[src/rtl/scan_sel_gen.sv]
// Scan controller for a 3-to-8 active-low decoder: one digit at a time with a dead gap,
// plus a tear-free eight-digit display register committed only at frame boundaries or in idle.
module scan_sel_gen #(
  parameter int DIV     = 4,
  parameter int NDIGITS = 8
) (
  input  logic        clk,
  input  logic        rst_n,
  input  logic        en,
  input  logic        wr_req,
  input  logic [31:0] wr_data,
  output logic        wr_ack,
  output logic        A,
  output logic        B,
  output logic        C,
  output logic        G1,
  output logic        G2A,
  output logic        G3A,
  output logic [3:0]  seg_data,
  output logic        frame_start
);

  localparam logic [1:0] ST_IDLE = 2'd0;
  localparam logic [1:0] ST_SHOW = 2'd1;
  localparam logic [1:0] ST_GAP  = 2'd2;

  localparam logic [2:0] LAST_SEL   = 3'(NDIGITS - 1);
  localparam logic [7:0] LAST_PRESC = 8'(DIV - 1);

  logic [1:0]  state_q, state_d;
  logic [2:0]  sel_q, sel_d;
  logic [7:0]  presc_q, presc_d;
  logic [31:0] disp_q, disp_d;
  logic [31:0] pend_q, pend_d;
  logic        pend_vld_q, pend_vld_d;
  logic        g1_q, g1_d;
  logic [3:0]  seg_q, seg_d;
  logic        wr_ack_q, wr_ack_d;
  logic        frame_start_q, frame_start_d;

  logic        commit;
  logic [2:0]  sel_next;
  logic [4:0]  nib_lsb;

  always_comb begin
    // NOTE: every signal assigned here gets a default first, so no path can infer a latch.
    state_d       = state_q;
    sel_d         = sel_q;
    presc_d       = presc_q;
    disp_d        = disp_q;
    pend_d        = pend_q;
    pend_vld_d    = pend_vld_q;
    wr_ack_d      = 1'b0;
    commit        = 1'b0;
    sel_next      = (sel_q == LAST_SEL) ? 3'd0 : sel_q + 3'd1;

    case (state_q)
      ST_IDLE: begin
        sel_d  = 3'd0;
        commit = pend_vld_q;
        if (en) begin
          state_d = ST_SHOW;
          presc_d = 8'd0;
        end
      end
      ST_SHOW: begin
        if (presc_q == LAST_PRESC) state_d = ST_GAP;
        else                       presc_d = presc_q + 8'd1;
      end
      ST_GAP: begin
        // A frame boundary is the only point where running data may be swapped.
        commit = (sel_next == 3'd0) && pend_vld_q;
        if (en) begin
          state_d = ST_SHOW;
          sel_d   = sel_next;
          presc_d = 8'd0;
        end else begin
          state_d = ST_IDLE;
          sel_d   = 3'd0;
        end
      end
      default: begin
        state_d = ST_IDLE;
        sel_d   = 3'd0;
      end
    endcase

    if (commit) begin
      disp_d     = pend_q;
      wr_ack_d   = 1'b1;
      pend_vld_d = 1'b0;
    end
    // A write in the commit cycle survives as the next pending word.
    if (wr_req) begin
      pend_d     = wr_data;
      pend_vld_d = 1'b1;
    end

    g1_d          = (state_d == ST_SHOW);
    frame_start_d = (state_d == ST_SHOW) && (state_q != ST_SHOW) && (sel_d == 3'd0);
    nib_lsb       = {sel_d, 2'b00};
    seg_d         = disp_d[nib_lsb +: 4];
  end

  // NOTE: state uses non-blocking assignments so every register samples pre-edge values.
  always_ff @(posedge clk or negedge rst_n) begin
    if (!rst_n) begin
      state_q       <= ST_IDLE;
      sel_q         <= 3'd0;
      presc_q       <= 8'd0;
      disp_q        <= 32'd0;
      pend_q        <= 32'd0;
      pend_vld_q    <= 1'b0;
      g1_q          <= 1'b0;
      seg_q         <= 4'd0;
      wr_ack_q      <= 1'b0;
      frame_start_q <= 1'b0;
    end else begin
      state_q       <= state_d;
      sel_q         <= sel_d;
      presc_q       <= presc_d;
      disp_q        <= disp_d;
      pend_q        <= pend_d;
      pend_vld_q    <= pend_vld_d;
      g1_q          <= g1_d;
      seg_q         <= seg_d;
      wr_ack_q      <= wr_ack_d;
      frame_start_q <= frame_start_d;
    end
  end

  assign A           = sel_q[0];
  assign B           = sel_q[1];
  assign C           = sel_q[2];
  assign G1          = g1_q;
  assign G2A         = ~g1_q;
  assign G3A         = ~g1_q;
  assign seg_data    = seg_q;
  assign wr_ack      = wr_ack_q;
  assign frame_start = frame_start_q;

endmodule

[config.mk]
export PLATFORM = ihp-sg13g2
export DESIGN_NAME = scan_sel_gen
export DESIGN_NICKNAME = d
export VERILOG_FILES = /design/src/rtl/scan_sel_gen.sv
export SDC_FILE = /design/constraint.sdc
export NUM_CORES = 1
export LEC_CHECK = 0
export ABC_CLOCK_PERIOD_IN_PS = 3190
export BUFFER_PORTS_ARGS = -buffer_cell sg13g2_buf_1
export CORE_MARGIN = 35
export CORE_UTILIZATION = 60
export DETAILED_ROUTE_END_ITERATION = 8
export GPL_TIMING_DRIVEN = 0
export HOLD_SLACK_MARGIN = 0.03
export MAX_ROUTING_LAYER = Metal4
export PLACE_DENSITY_LB_ADDON = 0.05
export SKIP_CTS_REPAIR_TIMING = 1
export SYNTH_ARGS = -nofsm -noshare
export SYNTH_HDL_FRONTEND = slang
export SYNTH_SLANG_ARGS = --single-unit
[constraint.sdc]
create_clock -name clk -period 3.19 [get_ports clk]
set_clock_uncertainty 0.05 [all_clocks]
set_input_delay 0.638 -clock clk [delete_from_list [all_inputs] [get_ports clk]]
set_output_delay 0.638 -clock clk [all_outputs]
set_load 0.05 [all_outputs]
# Word-level counts from Yosys, hierarchy flattened
# Cells that the tools add are included.
[totals]
ff_bits = 85
inputBits = 36
[op_classes]
n_addsub = 2
eq_ne = 8
n_shift = 1
n_mux = 15
n_bitwise = 1
n_reduce_logical = 10
[op_table]
columns = ["op", "count"]
rows = [
  ["32-bit two-way mux", 1],
  ["32-bit by 6-bit indexed part select with 4-bit output", 1],
  ["8-bit two-way mux", 2],
  ["8-bit one-hot mux with 2 select lines", 1],
  ["8-bit by 1-bit adder with 8-bit output, second input constant", 1],
  ["8-bit by 2-bit == test with 1-bit output, second input constant", 1],
  ["3-bit logical NOT", 2],
  ["3-bit two-way mux", 2],
  ["2-bit one-hot mux with 3 select lines", 1],
  ["3-bit one-hot mux with 2 select lines", 1],
  ["2-bit by 1-bit == test with 1-bit output, second input constant", 2],
  ["1-bit two-way mux", 4],
  ["2-bit two-way mux", 2],
  ["2-bit by 1-bit inequality test with 1-bit output, second input constant", 2],
  ["2-bit nonzero test", 2],
  ["3-bit by 1-bit adder with 3-bit output, second input constant", 1],
  ["3-bit == test, second input constant", 1],
  ["1-bit logical AND", 3],
  ["3-bit AND reduction", 1],
  ["2-bit == test, second input constant", 1],
  ["2-bit logical NOT", 1],
  ["2-bit inequality test, second input constant", 1],
  ["1-bit one-hot mux with 2 select lines", 1],
  ["2-bit OR reduction", 1],
  ["1-bit inverter", 1],
]

# Longest topological paths before layout
# Gate-level depths: netlist of the first run.
[logic_depth]
word_depth = 7
depth_mapped = 9
ltp_nobuf = 6

# Worst setup path before layout of the first run
# OpenSTA, ideal clock, no wires.
[synth_timing]
path_type = "input -> register"
startpoint = "in en"
endpoint = "reg seg_q[2], in the netlist seg_data[2]"
setup_ns = 0.127
t_arrival_ns = 1.444
required_ns = 3.013
setup_slack_ns = 1.569
cell_stages = 8
path_buffers = 2
path_cell_list = "nor2b_2 > and2_1 > a22oi_1 > buf_4 > buf_4 > mux2_1 > a22oi_1 > nand3_1"
[synth_between]
elab_chain_cells = 3
[synth_rtl]
columns = ["item", "line_no", "rtl"]
rows = [
  ["from (decl)", "9", "input logic en,"],
  ["3-bit two-way mux", "73", "if (en) begin"],
  ["3-bit one-hot mux with 2 select lines", "57", "case (state_q)"],
  ["32-bit by 6-bit indexed part select with 4-bit output", "102", "seg_d = disp_d[nib_lsb +: 4];"],
  ["net seg_d[2]", "37", "logic [3:0] seg_q, seg_d;"],
  ["to (signal assigned)", "126", "seg_q <= seg_d;"],
  ["to (decl)", "37", ""],
]
# The timed path passes the listed nets, and every way through them passes these cells.
# A chain may end at the register's enable or synchronous reset.

# Worst setup path after layout of the first run
[layout_timing]
startpoint = "reg sel_q[1]"
endpoint = "reg disp_q[25]"
[layout_between]
elab_chain_cells = 6
[layout_rtl]
columns = ["item", "line_no", "rtl"]
rows = [
  ["from (decl)", "31", "logic [2:0] sel_q, sel_d;"],
  ["from (signal assigned)", "120", "sel_q <= sel_d;"],
  ["3-bit by 1-bit adder with 3-bit output / 3-bit == test (equally long branches)", "55", "sel_next = (sel_q == LAST_SEL) ? 3'd0 : sel_q + 3'd1;"],
  ["3-bit two-way mux (*)", "55", ""],
  ["3-bit logical NOT (*)", "72", "commit = (sel_next == 3'd0) && pend_vld_q;"],
  ["1-bit logical AND (*)", "72", ""],
  ["1-bit one-hot mux with 2 select lines (*)", "57", ""],
  ["net commit", "41", "logic commit;"],
  ["32-bit two-way mux (*)", "88", "if (commit) begin"],
  ["net disp_d[25]", "33", "logic [31:0] disp_q, disp_d;"],
  ["to (signal assigned)", "122", "disp_q <= disp_d;"],
  ["to (decl)", "33", ""],
]
# The timed path passes the listed nets; every way through them passes the cells marked *.

==> key figures, run 1 <==
Timing
  – Crit share post-route: 74.1%
  – Max-fanout violation count: 1
  – Slew headroom: 87.8%
  – Setup TNS: 0 ns
  – Final setup violation count: 0
  – RSZ-0062 raised after global routing: false
  – Fmax: 423 MHz
  – Min Tclk post-route: 2.37 ns
  – Final Max Tran Viols: 0
  – Measured slew at the worst slew-check pin: 0.306 ns
  – Final hold viol count: 0

Global routing
  – Initial antenna violation count: 0
  – First-pass GRT wire length: 17.5 mm
  – Largest net degree at the start of global routing: 17
  – Residual overflow from global routing: 0
  – Number of global-route vias before repair: 2428
  – Gr usage total: 7.15%

Setup path
  – Worst-path fanout max: 8
  – CP Class: reg2reg
  – Slowest stage delay, CP: 0.27 ns
  – Most frequent cell on the critical path: buf_1
  – Worst Setup End Kind: flip-flop
  – Worst-path cell chain: buf_8 -> buf_1 -> nand3_1 -> a21oi_2 -> buf_8 -> buf_1 -> buf_16 -> buf_1 -> buf_8 -> buf_1 -> mux2_1
  – Worst Path Buf+Inv: 8
  – Worst R2R End: disp_q[25]$_DFF_PN0_
  – Critical path depth in cells: 11
  – Worst r2r path cells: 11
  – WP data arrival: 2.53 ns
  – FF-to-FF Start: sel_q[1]$_DFF_PN0_
  – Reg-to-reg slack, setup: 0.82 ns
  – Worst path required time: 3.36 ns
  – Worst setup SP type: flip-flop
  – CP delay by family, top: buffers and inverters
  – Crit path from: sel_q[1]$_DFF_PN0_
  – CP endpoint: disp_q[25]$_DFF_PN0_
  – Slowest CP cell: a21oi_2

Floorplan
  – N_taps: 0
  – Core area: 10700 um^2
  – Row cnt: 27
  – Die Y: 176 um
  – Die area: 30800 um^2
  – Num ports: 48
  – Initial core utilization: 62.3%
  – Die Span X: 176 um

Synth
  – Mapped Area: 6690 um^2
  – Count of cell types in the netlist: 31
  – Mapped Avg Cell Area: 25.2 um^2
  – YS warnings: 1
  – Synth Flop Type: dfrbpq_1
  – Sequential fraction of the synthesis area: 61.5%
  – Mapped Nets: 301
  – Largest cells by area after synthesis: dfrbpq_1 62%, mux2_1 17%, mux2_2 4.2%, o21ai_1 2.7%, buf_8 2.1%
  – Post-synth top area share: 61.5%
  – #FFs+latches synth: 84
  – Largest area contributor in the netlist: dfrbpq_1
  – Syn Inst Count: 265

Route
  – Router iterations before antenna repair: 4
  – Via count: 2285
  – Post-route ant nets: 0
  – Drt drc: 0
  – DRT iter0 DRCs: 196
  – Metal4 WL: 354 um
  – Via/cell ratio: 6.24
  – Routed Metal2 length: 6.20 mm
  – Post-Route WL: 11.5 mm
  – Wire length on Metal3: 4.90 mm
  – WL per Instance: 31.3 um

Outcome
  – Outcome: complete, but fails checks
  – Violated checks: fanout limit

Clocking
  – CTS root buf: buf_4
  – CTS tree: done
  – Worst skew pair latency: 0.33 ns
  – Worst-path clk slew: 0.03 ns
  – CTS max path bufs: 2
  – Inserted Clock Buffers: 17
  – Clk sink count: 84
  – CTS H-tree lvls: 4

Layout
  – Antenna diode count: 0
  – Commonest non-fill, non-tap cell in the layout: dfrbpq_1
  – Fin cells: 366
  – Area Growth Syn to Fin: 14.6%
  – Fin nets: 392
  – Most frequent cells in the layout: 84 x dfrbpq_1, 77 x buf_1, 61 x mux2_1
  – Ratio of cells with drive above 1 in the final layout: 11.7%

Power and ir drop
  – Power, Total: 3.48 mW
  – PwrDens: 454 nW/um^2
  – Static Leak: 249 nW
  – Peak VDD IR: 2.95 mV

Run
  – Max-capacitance violation count: 0

Place
  – Cells after DPL: 337
  – Detailed Place HPWL: 8.92 mm
  – # port buffers: 46
  – Gpl congestion: 0.602

Hold path
  – HP Class: reg2reg
-- through the flow --
step	instance area [um^2]	utilization [%]	hold WS (ns)	setup WS (ns)
2_1_floorplan	6690	-	0.219	1.57
3_5_place_dp	7210	67.2	0.239	0.789
4_1_cts	7670	71.5	0.249	0.795
6_report	7670	71.5	0.249	0.825
3_3_place_gp	7020	65.4	0.234	0.349
5_1_grt	7670	71.5	0.271	0.657
-- worst min path at each step --
| stage | start | end | slack [ns] | cells after the start |
|---|---|---|---|---|
| after CTS | disp_q[11]$_DFF_PN0_ | disp_q[11]$_DFF_PN0_ | 0.25 | 2 |
| after floorplan | disp_q[11]$_DFF_PN0_ | disp_q[11]$_DFF_PN0_ | 0.22 | 2 |
| after global placement | disp_q[11]$_DFF_PN0_ | disp_q[11]$_DFF_PN0_ | 0.23 | 2 |
| after global routing | disp_q[11]$_DFF_PN0_ | disp_q[11]$_DFF_PN0_ | 0.27 | 2 |
| after detailed placement | disp_q[11]$_DFF_PN0_ | disp_q[11]$_DFF_PN0_ | 0.24 | 2 |
| final | presc_q[1]$_DFFE_PN0P_ | presc_q[1]$_DFFE_PN0P_ | 0.25 | 1 |
-- layer usage --
metal	vias to the layer above	global-route usage, %	part of all wire, %
Metal5	-	-	0
Metal2	1021	13.5	54
Metal1	1220	-	-
Metal4	0	0	3.1
Metal3	44	7.78	43
-- layout make-up --
cell class / instances / area, um^2
Buffer: 14 / 252
Clock buffer: 17 / 392
Clock inverter: 12 / 65.3
Fill cell: 458 / 3060
Inverter: 3 / 16.3
Multi-Input combinational cell: 164 / 2300
Sequential cell: 84 / 4120
Timing Repair Buffer: 72 / 523
-- worst register-to-register path, delay by kind of cell (launching register included) --
| kind | cells | stage delay, ns |
|---|---|---|
| AO/OA/AOI/OAI | 1 | 0.27 |
| buffers and inverters | 8 | 1.37 |
| flip-flops | 1 | 0.20 |
| multiplexers | 1 | 0.22 |
| AND/OR/NAND/NOR | 1 | 0.13 |
-- cell usage after synthesis, types with 2 or more instances --
library cell	number
dfrbpq_1	84
mux2_1	61
nand4_1	2
buf_8	6
mux2_2	14
inv_1	3
nand2b_1	6
buf_1	5
a22oi_1	6
nand3b_1	4
nor2_1	4
mux4_1	2
and2_1	4
o21ai_1	20
a21oi_1	2
nor2b_1	3
nand3_1	13
buf_4	2
nor3_1	2
nand2_1	9
a21o_1	3
-- logic make-up (layout without fill, tap and decap cells) --
| kind of cell | Yosys count | in the layout | synth area share (%) |
|---|---|---|---|
| AND/OR/NAND/NOR | 53 | 53 | 7.41 |
| buffers and inverters | 17 | 118 | 4.02 |
| XOR/XNOR | 2 | 2 | 0.434 |
| flip-flops | 84 | 84 | 61.5 |
| multiplexers | 77 | 77 | 21.9 |
| AO/OA/AOI/OAI | 32 | 32 | 4.74 |
-- registers in the layout, indices dropped and copies added (netlist names) --
register / flops
disp_q: 32
pend_q: 32
presc_q: 8
seg_data: 4
sel_q: 3
state_q: 2
frame_start: 1
pend_vld_q: 1
wr_ack: 1
-- power breakdown --
group | internal (mW) | switching, mW | total [mW]
registers | 1.84 | 0.0882 | 1.93
logic | 0.485 | 0.417 | 0.902
clock network | 0.389 | 0.268 | 0.657
Note: power is estimated with default switching activity, not from simulation.
==> inputs of run 2 (changes only) <==
--- a/config.mk
+++ b/config.mk
@@ -5,10 +5,11 @@
 export SDC_FILE = /design/constraint.sdc
 export NUM_CORES = 1
 export LEC_CHECK = 0
-export ABC_CLOCK_PERIOD_IN_PS = 3190
+export ABC_AREA = 1
+export ABC_CLOCK_PERIOD_IN_PS = 1960
 export BUFFER_PORTS_ARGS = -buffer_cell sg13g2_buf_1
 export CORE_MARGIN = 35
-export CORE_UTILIZATION = 60
+export CORE_UTILIZATION = 52
 export DETAILED_ROUTE_END_ITERATION = 8
 export GPL_TIMING_DRIVEN = 0
 export HOLD_SLACK_MARGIN = 0.03
==> constraint.sdc (replaced) <==
create_clock -name clk -period 1.96 [get_ports clk]
set_clock_uncertainty 0.05 [all_clocks]
set_input_delay 0.392 -clock clk [delete_from_list [all_inputs] [get_ports clk]]
set_output_delay 0.392 -clock clk [all_outputs]
set_load 0.05 [all_outputs]
==> run 2 against run 1 <==
The flow still finishes with violations (fanout limit). Routed wire length increased by 17%. Flip-flop and latch count unchanged. Register-to-register slack got worse by 0.58 ns. Combinational power increased by 63%. Sequential power increased by 60%. Die area increased by 11%. Sequential share of layout area decreased by 1.5 points. First-iteration DRC count decreased by 47%. Clock power increased by 64%. Non-clock buffer count increased by 10. Core utilization decreased by 8.7 points. Final area increased by 2.9%. Critical path type unchanged.
==> key figures, run 2 <==
Setup path
  – Worst setup SP type: flip-flop
  – WP data arrival: 1.87 ns (-0.66 ns)
  – CP Class: reg2reg
  – Worst Setup End Kind: flip-flop
  – FF-to-FF Start: sel_q[0]$_DFF_PN0_
  – Worst path required time: 2.12 ns (-1.24 ns)
  – Worst r2r path cells: 13 (+2)
  – Worst-path fanout max: 8 (unchanged)
  – Crit path from: sel_q[0]$_DFF_PN0_

Power and ir drop
  – Peak VDD IR: 8.40 mV (+180%)
  – Cell-internal power: 4.13 mW (+52%)
  – Combinational share of power: 26.1% (+0.2 points)
  – Sequential power share: 54.6% (-0.7 points)
  – Clock Power Share: 19.2% (+0.4 points)
  – PwrDens: 714 nW/um^2 (+57%)
  – Static Leak: 334 nW (+34%)
  – Psw: 1.51 mW (+95%)
  – Power, Total: 5.64 mW (+62%)
  – Sw Share: 26.7% (+4.6 points)

Route
  – Post-Route WL: 13.4 mm (+17%)
  – Wire length on Metal3: 5.89 mm (+20%)
  – Metal4 WL: 153 um (-57%)
  – WL per Instance: 25.0 um (-20%)
  – Router iterations before antenna repair: 4 (unchanged)
  – Via/cell ratio: 5.56 (-11%)
  – Via count: 2972 (+30%)
  – Post-route ant nets: 0 (unchanged)
  – DRT iter0 DRCs: 103 (-47%)
  – Routed Metal2 length: 7.34 mm (+18%)
  – Drt drc: 0 (unchanged)

Floorplan
  – N_taps: 0 (unchanged)
  – Die Span X: 185 um (+5.3%)
  – Core area: 12600 um^2 (+17%)
  – Row cnt: 29 (+7.4%)
  – Die area: 34200 um^2 (+11%)
  – Num ports: 48 (unchanged)
  – Initial core utilization: 54.6% (-7.7 points)
  – Die Y: 185 um (+5.3%)

Timing
  – Final hold viol count: 0 (unchanged)
  – Measured slew at the worst slew-check pin: 0.254 ns (-0.0520 ns)
  – Fmax: 584 MHz (+38%)
  – Setup WS post-layout: 0.248 ns (-0.576 ns)
  – Slew headroom: 89.9% (+2.1 points)
  – Final setup violation count: 0 (unchanged)
  – Min Tclk post-route: 1.71 ns (-0.654 ns)
  – Setup TNS: 0 ns (unchanged)
  – Crit share post-route: 87.3% (+13 points)
  – RSZ-0062 raised after global routing: false
  – Final Max Tran Viols: 0 (unchanged)
  – Max-fanout violation count: 1 (unchanged)

Synth
  – Sequential fraction of the synthesis area: 59.9% (-1.6 points)
  – YS warnings: 1 (unchanged)
  – Syn Inst Count: 428 (+62%)
  – Post-synth top area share: 59.9% (-1.6 points)
  – Synth Flop Type: dfrbpq_1
  – Mapped Area: 6870 um^2 (+2.7%)
  – Mapped Avg Cell Area: 16.0 um^2 (-36%)
  – Largest area contributor in the netlist: dfrbpq_1
  – Post-synth top cells: 106 x nand2_1, 84 x dfrbpq_1, 62 x inv_1
  – Largest cells by area after synthesis: dfrbpq_1 60%, nand2_1 11%, o21ai_1 7.1%, inv_1 4.9%, nor2_1 3.2%
  – #FFs+latches synth: 84 (unchanged)
  – Most common cell in the synthesized netlist: nand2_1
  – Count of cell types in the netlist: 25 (-19%)
  – Mapped Nets: 464 (+54%)

Clocking
  – CTS tree: done
  – Worst-path clk slew: 0.04 ns (about the same)
  – Clk sink count: 84 (unchanged)
  – CTS max path bufs: 2 (unchanged)
  – CTS H-tree lvls: 4 (unchanged)
  – Worst skew pair latency: 0.34 ns (about the same)
  – Inserted Clock Buffers: 17 (unchanged)
  – CTS root buf: buf_4

Place
  – Gpl congestion: 0.613 (+1.9%)
  – Pre-CTS setup slack: 0.156 ns (-0.634 ns)
  – # port buffers: 46 (unchanged)
  – Detailed Place HPWL: 10.7 mm (+20%)

Layout
  – Commonest non-fill, non-tap cell in the layout: nand2_1
  – Ratio of cells with drive above 1 in the final layout: 7.66% (-4.1 points)
  – Area Growth Syn to Fin: 14.9%
  – Antenna diode count: 0 (unchanged)
  – Largest registers: disp_q (32), pend_q (32), presc_q (8)
  – Fin nets: 561 (+43%)
  – Most frequent cells in the layout: 106 x nand2_1, 88 x buf_1, 84 x dfrbpq_1
  – Final core utilization: 62.8% (-8.7 points)

Outcome
  – Violated checks: fanout limit
  – Outcome: complete, but fails checks

Global routing
  – Gr usage total: 7.58% (+0.43 points)
  – Number of global-route vias before repair: 3182 (+31%)
  – First-pass GRT wire length: 20.9 mm (+19%)
  – Initial antenna violation count: 0 (unchanged)
  – Largest net degree at the start of global routing: 17 (unchanged)
  – Residual overflow from global routing: 0 (unchanged)

Hold path
  – Hold Path Depth: 3 (+2)
  – Critical hold path startpoint: wr_data[30]
  – HP Class: in2reg

Run
  – Max-capacitance violation count: 0 (unchanged)
## run 2: final timing paths
| kind | endpoint | slack (ns) |
|---|---|---|
| worst max-delay path | seg_data[2]$_DFF_PN0_ | 0.25 |
| max in group asynchronous | disp_q[30]$_DFF_PN0_ | 0.99 |
| worst max register to register | seg_data[2]$_DFF_PN0_ | 0.25 |
| worst min-delay path | pend_q[30]$_DFFE_PN0P_ | 0.16 |
| worst min register to register | presc_q[7]$_DFFE_PN0P_ | 0.24 |
| min in group asynchronous | pend_vld_q$_DFFE_PN0P_ | 0.50 |
## run 2: worst max-delay path, cell delays in order, from the launching register on
cell,delay [ns]
dfrbpq_1,0.23
nand3_1,0.15
nand2_2,0.07
nand2_1,0.08
buf_4,0.10
buf_1,0.16
buf_4,0.13
buf_1,0.14
o21ai_1,0.16
nand2_1,0.07
nand2_1,0.04
nor2_1,0.05
nor2_1,0.08
nand2_1,0.08
## run 2: final cells by class
class                   count  area, um^2
plain buffers              18         178
clock buffers              17         392
clock inverters            12        65.3
fillers                   659        4680
inverters                  66         374
multi-input cells         260        2200
flip-flops and latches     84        4120
repair buffers             78         566
## run 2: power by group through the flow
| stage | sequential (mW) | combinational [mW] | clock [mW] |
|---|---|---|---|
| after floorplan | 3.19 | 0.936 | 0 |
| after global routing | 3.10 | 1.66 | 1.16 |
| after CTS | 3.08 | 1.48 | 1.10 |
| after detailed placement | 3.10 | 1.48 | 0 |
| final | 3.08 | 1.47 | 1.08 |
| after global placement | 3.11 | 1.39 | 0 |
## run 2: cell families after synthesis
family	share of synthesized area [%]
AND/OR/NAND/NOR	22.6
flip-flops	59.9
multiplexers	1.06
XOR/XNOR	0.211
buffers and inverters	8.03
AO/OA/AOI/OAI	8.19
## run 2: routing by layer
layer / track usage (%) / up-vias / share of wire (%)
Metal5: - / - / 0
Metal4: 0 / 0 / 1.1
Metal3: 8.93 / 32 / 44
Metal2: 13.4 / 1344 / 55
Metal1: - / 1596 / -
## run 2: metrics by stage
step / cells / instance area (um^2) / hold slack, ns
global placement: 474 / 7200 / 0.231
detailed placement: 506 / 7440 / 0.238
CTS: 535 / 7890 / 0.148
floorplan: 428 / 6870 / 0.216
finish: 535 / 7890 / 0.161
global route: 535 / 7890 / 0.135
==> inputs of run 3 (changes only) <==
--- a/config.mk
+++ b/config.mk
@@ -6,10 +6,10 @@
 export NUM_CORES = 1
 export LEC_CHECK = 0
 export ABC_AREA = 1
-export ABC_CLOCK_PERIOD_IN_PS = 1960
+export ABC_CLOCK_PERIOD_IN_PS = 1810
 export BUFFER_PORTS_ARGS = -buffer_cell sg13g2_buf_1
 export CORE_MARGIN = 35
-export CORE_UTILIZATION = 52
+export CORE_UTILIZATION = 57
 export DETAILED_ROUTE_END_ITERATION = 8
 export GPL_TIMING_DRIVEN = 0
 export HOLD_SLACK_MARGIN = 0.03
==> constraint.sdc (replaced) <==
create_clock -name clk -period 1.81 [get_ports clk]
set_clock_uncertainty 0.05 [all_clocks]
set_input_delay 0.362 -clock clk [delete_from_list [all_inputs] [get_ports clk]]
set_output_delay 0.362 -clock clk [all_outputs]
set_load 0.05 [all_outputs]
==> run 3 against run 2 <==
The flow still finishes with violations (fanout limit). Sequential share of layout area decreased by 0.17 points. Via count increased by 2.6%. Largest power group unchanged. First-iteration DRC count increased by 43%. Clock power increased by 7%.
==> key figures, run 3 (same netlist as run 2, synthesis figures left out) <==
Timing
  – RSZ-0062 raised after global routing: false
  – Measured slew at the worst slew-check pin: 0.263 ns (+0.00905 ns)
  – Min Tclk post-route: 1.68 ns (-0.0313 ns)
  – Setup WS post-layout: 0.130 ns (-0.119 ns)
  – Max-fanout violation count: 1 (unchanged)
  – Crit share post-route: 92.8% (+5.5 points)
  – Final Max Tran Viols: 0 (unchanged)
  – Final hold viol count: 0 (unchanged)
  – Final setup violation count: 0 (unchanged)
  – Final hold slack: 0.137 ns (-0.0240 ns)
  – Slew headroom: 89.5% (-0.36 points)
  – Fmax: 595 MHz (+1.9%)

Setup path
  – Slowest stage delay, CP: 0.23 ns (about the same)
  – Worst setup SP type: flip-flop
  – Worst-path fanout max: 8 (unchanged)
  – Worst Setup End Kind: flip-flop
  – CP Class: reg2reg
  – Worst path required time: 1.97 ns (-0.15 ns)
  – Slowest CP cell: dfrbpq_1
  – WP data arrival: 1.84 ns (-0.03 ns)
  – Reg-to-reg slack, setup: 0.13 ns (-0.12 ns)
  – Worst-path cell chain: nand3_1 -> nand2_2 -> nand2_1 -> buf_4 -> buf_2 -> buf_4 -> buf_1 -> o21ai_1 -> nand2_1 -> nand2_1 -> nor2_1 -> nor2_1 -> nand2_1
  – Most frequent cell on the critical path: nand2_1

Place
  – DP Area: 7440 um^2 (about the same)
  – Gpl congestion: 0.627 (+2.3%)
  – Detailed Place HPWL: 11.0 mm (+2.8%)
  – Pre-CTS setup slack: 0.0873 ns (-0.0682 ns)
  – # port buffers: 46 (unchanged)
  – Cells after DPL: 507 (+0.20%)

Power and ir drop
  – PwrDens: 776 nW/um^2 (+8.6%)
  – Peak VDD IR: 8.21 mV (-2.3%)
  – Static Leak: 274 nW (-18%)
  – Power, Total: 6.14 mW (+9.0%)

Route
  – DRT iter0 DRCs: 147 (+43%)
  – Drt drc: 0 (unchanged)
  – WL per Instance: 25.5 um (+2.1%)
  – Metal4 WL: 513 um (+240%)
  – Post-Route WL: 13.7 mm (+2.7%)
  – Wire length on Metal3: 5.97 mm (+1.5%)
  – Post-route ant nets: 0 (unchanged)
  – Router iterations before antenna repair: 4 (unchanged)
  – Via/cell ratio: 5.67 (+2.0%)
  – Routed Metal2 length: 7.25 mm (-1.2%)
  – Via count: 3048 (+2.6%)

Global routing
  – Number of global-route vias before repair: 3202 (+0.63%)
  – Residual overflow from global routing: 0 (unchanged)
  – First-pass GRT wire length: 21.4 mm (+2.5%)
  – Gr usage total: 8.30% (+0.73 points)
  – Initial antenna violation count: 0 (unchanged)
  – Largest net degree at the start of global routing: 17 (unchanged)

Floorplan
  – Die Y: 180 um (-2.8%)
  – Die Span X: 180 um (-2.8%)
  – Num ports: 48 (unchanged)
  – Row cnt: 28 (-3.4%)
  – Initial core utilization: 59.3% (+4.7 points)
  – N_taps: 0 (unchanged)
  – Core area: 11600 um^2 (-7.9%)
  – Die area: 32300 um^2 (-5.5%)

Clocking
  – Clk sink count: 84 (unchanged)
  – CTS tree: done
  – Worst-path clk slew: 0.03 ns (about the same)
  – Inserted Clock Buffers: 17 (unchanged)
  – CTS root buf: buf_4
  – Worst skew pair latency: 0.33 ns (about the same)
  – CTS H-tree lvls: 4 (unchanged)
  – CTS max path bufs: 2 (unchanged)

Layout
  – Antenna diode count: 0 (unchanged)
  – Fin nets: 564 (+0.53%)
  – Design area: 7920 um^2 (+0.32%)
  – Area Growth Syn to Fin: 15.3%
  – Commonest non-fill, non-tap cell in the layout: nand2_1
  – Fin cells: 538 (+0.56%)
  – Most frequent cells in the layout: 106 x nand2_1, 89 x buf_1, 84 x dfrbpq_1
  – Largest registers: disp_q (32), pend_q (32), presc_q (8)
  – Ratio of cells with drive above 1 in the final layout: 7.99% (+0.33 points)

Outcome
  – Violated checks: fanout limit
  – Outcome: complete, but fails checks

Hold path
  – HP Class: in2reg

Run
  – Max-capacitance violation count: 0 (unchanged)
==> run 3: cell count changes in the layout (fill, tap and decap cells not counted) <==
cell	before	now
buf_2	2	4
buf_1	88	89
==> run 3: worst paths after layout <==
| path | from | end | depth (start not counted) |
|---|---|---|---|
| worst max-delay path | sel_q[1]$_DFF_PN0_ | seg_data[0]$_DFF_PN0_ | 13 |
| worst min-delay path | wr_data[7] | pend_q[7]$_DFFE_PN0P_ | 3 |
| worst max register to register | sel_q[1]$_DFF_PN0_ | seg_data[0]$_DFF_PN0_ | 13 |
| worst min register to register | presc_q[7]$_DFFE_PN0P_ | presc_q[7]$_DFFE_PN0P_ | 2 |
| max in group asynchronous | rst_n | disp_q[30]$_DFF_PN0_ | 4 |
| min in group asynchronous | rst_n | pend_q[9]$_DFFE_PN0P_ | 2 |
==> run 3: worst max-delay path, delay by kind of cell (launching register included) <==
family	cells	cell delay, ns
and+or+nand+nor	8	0.58
buffers and inverters	4	0.50
DFF	1	0.23
AOI/OAI and AO/OA	1	0.19
==> run 3: final cells by class <==
| cell class | count | area, um^2 |
|---|---|---|
| Inverter | 66 | 374 |
| Timing Repair Buffer | 81 | 591 |
| Multi-Input combinational cell | 260 | 2200 |
| Clock buffer | 17 | 392 |
| Buffer | 18 | 178 |
| Sequential cell | 84 | 4120 |
| Clock inverter | 12 | 65.3 |
| Fill cell | 563 | 3670 |
==> run 3: report_power, final <==
part	total, mW	internal [mW]	switching (mW)
sequential	3.34	3.24	0.101
combinational	1.64	0.563	1.08
clock	1.16	0.686	0.479
==> run 3: through the flow <==
stage | util, % | setup TNS [ns]
detailed placement | 64.3 | 0
floorplan | - | 0
global route | 68.4 | 0
CTS | 68.2 | 0
global placement | 62.2 | -65.28
finish | 68.4 | 0
==> run 3: metal layers <==
metal / part of all wire (%) / up-vias / global-route usage, %
Metal5: 0 / - / -
Metal1: - / 1609 / -
Metal3: 43 / 66 / 9.21
Metal4: 3.7 / 0 / 0.111
Metal2: 53 / 1373 / 15.3
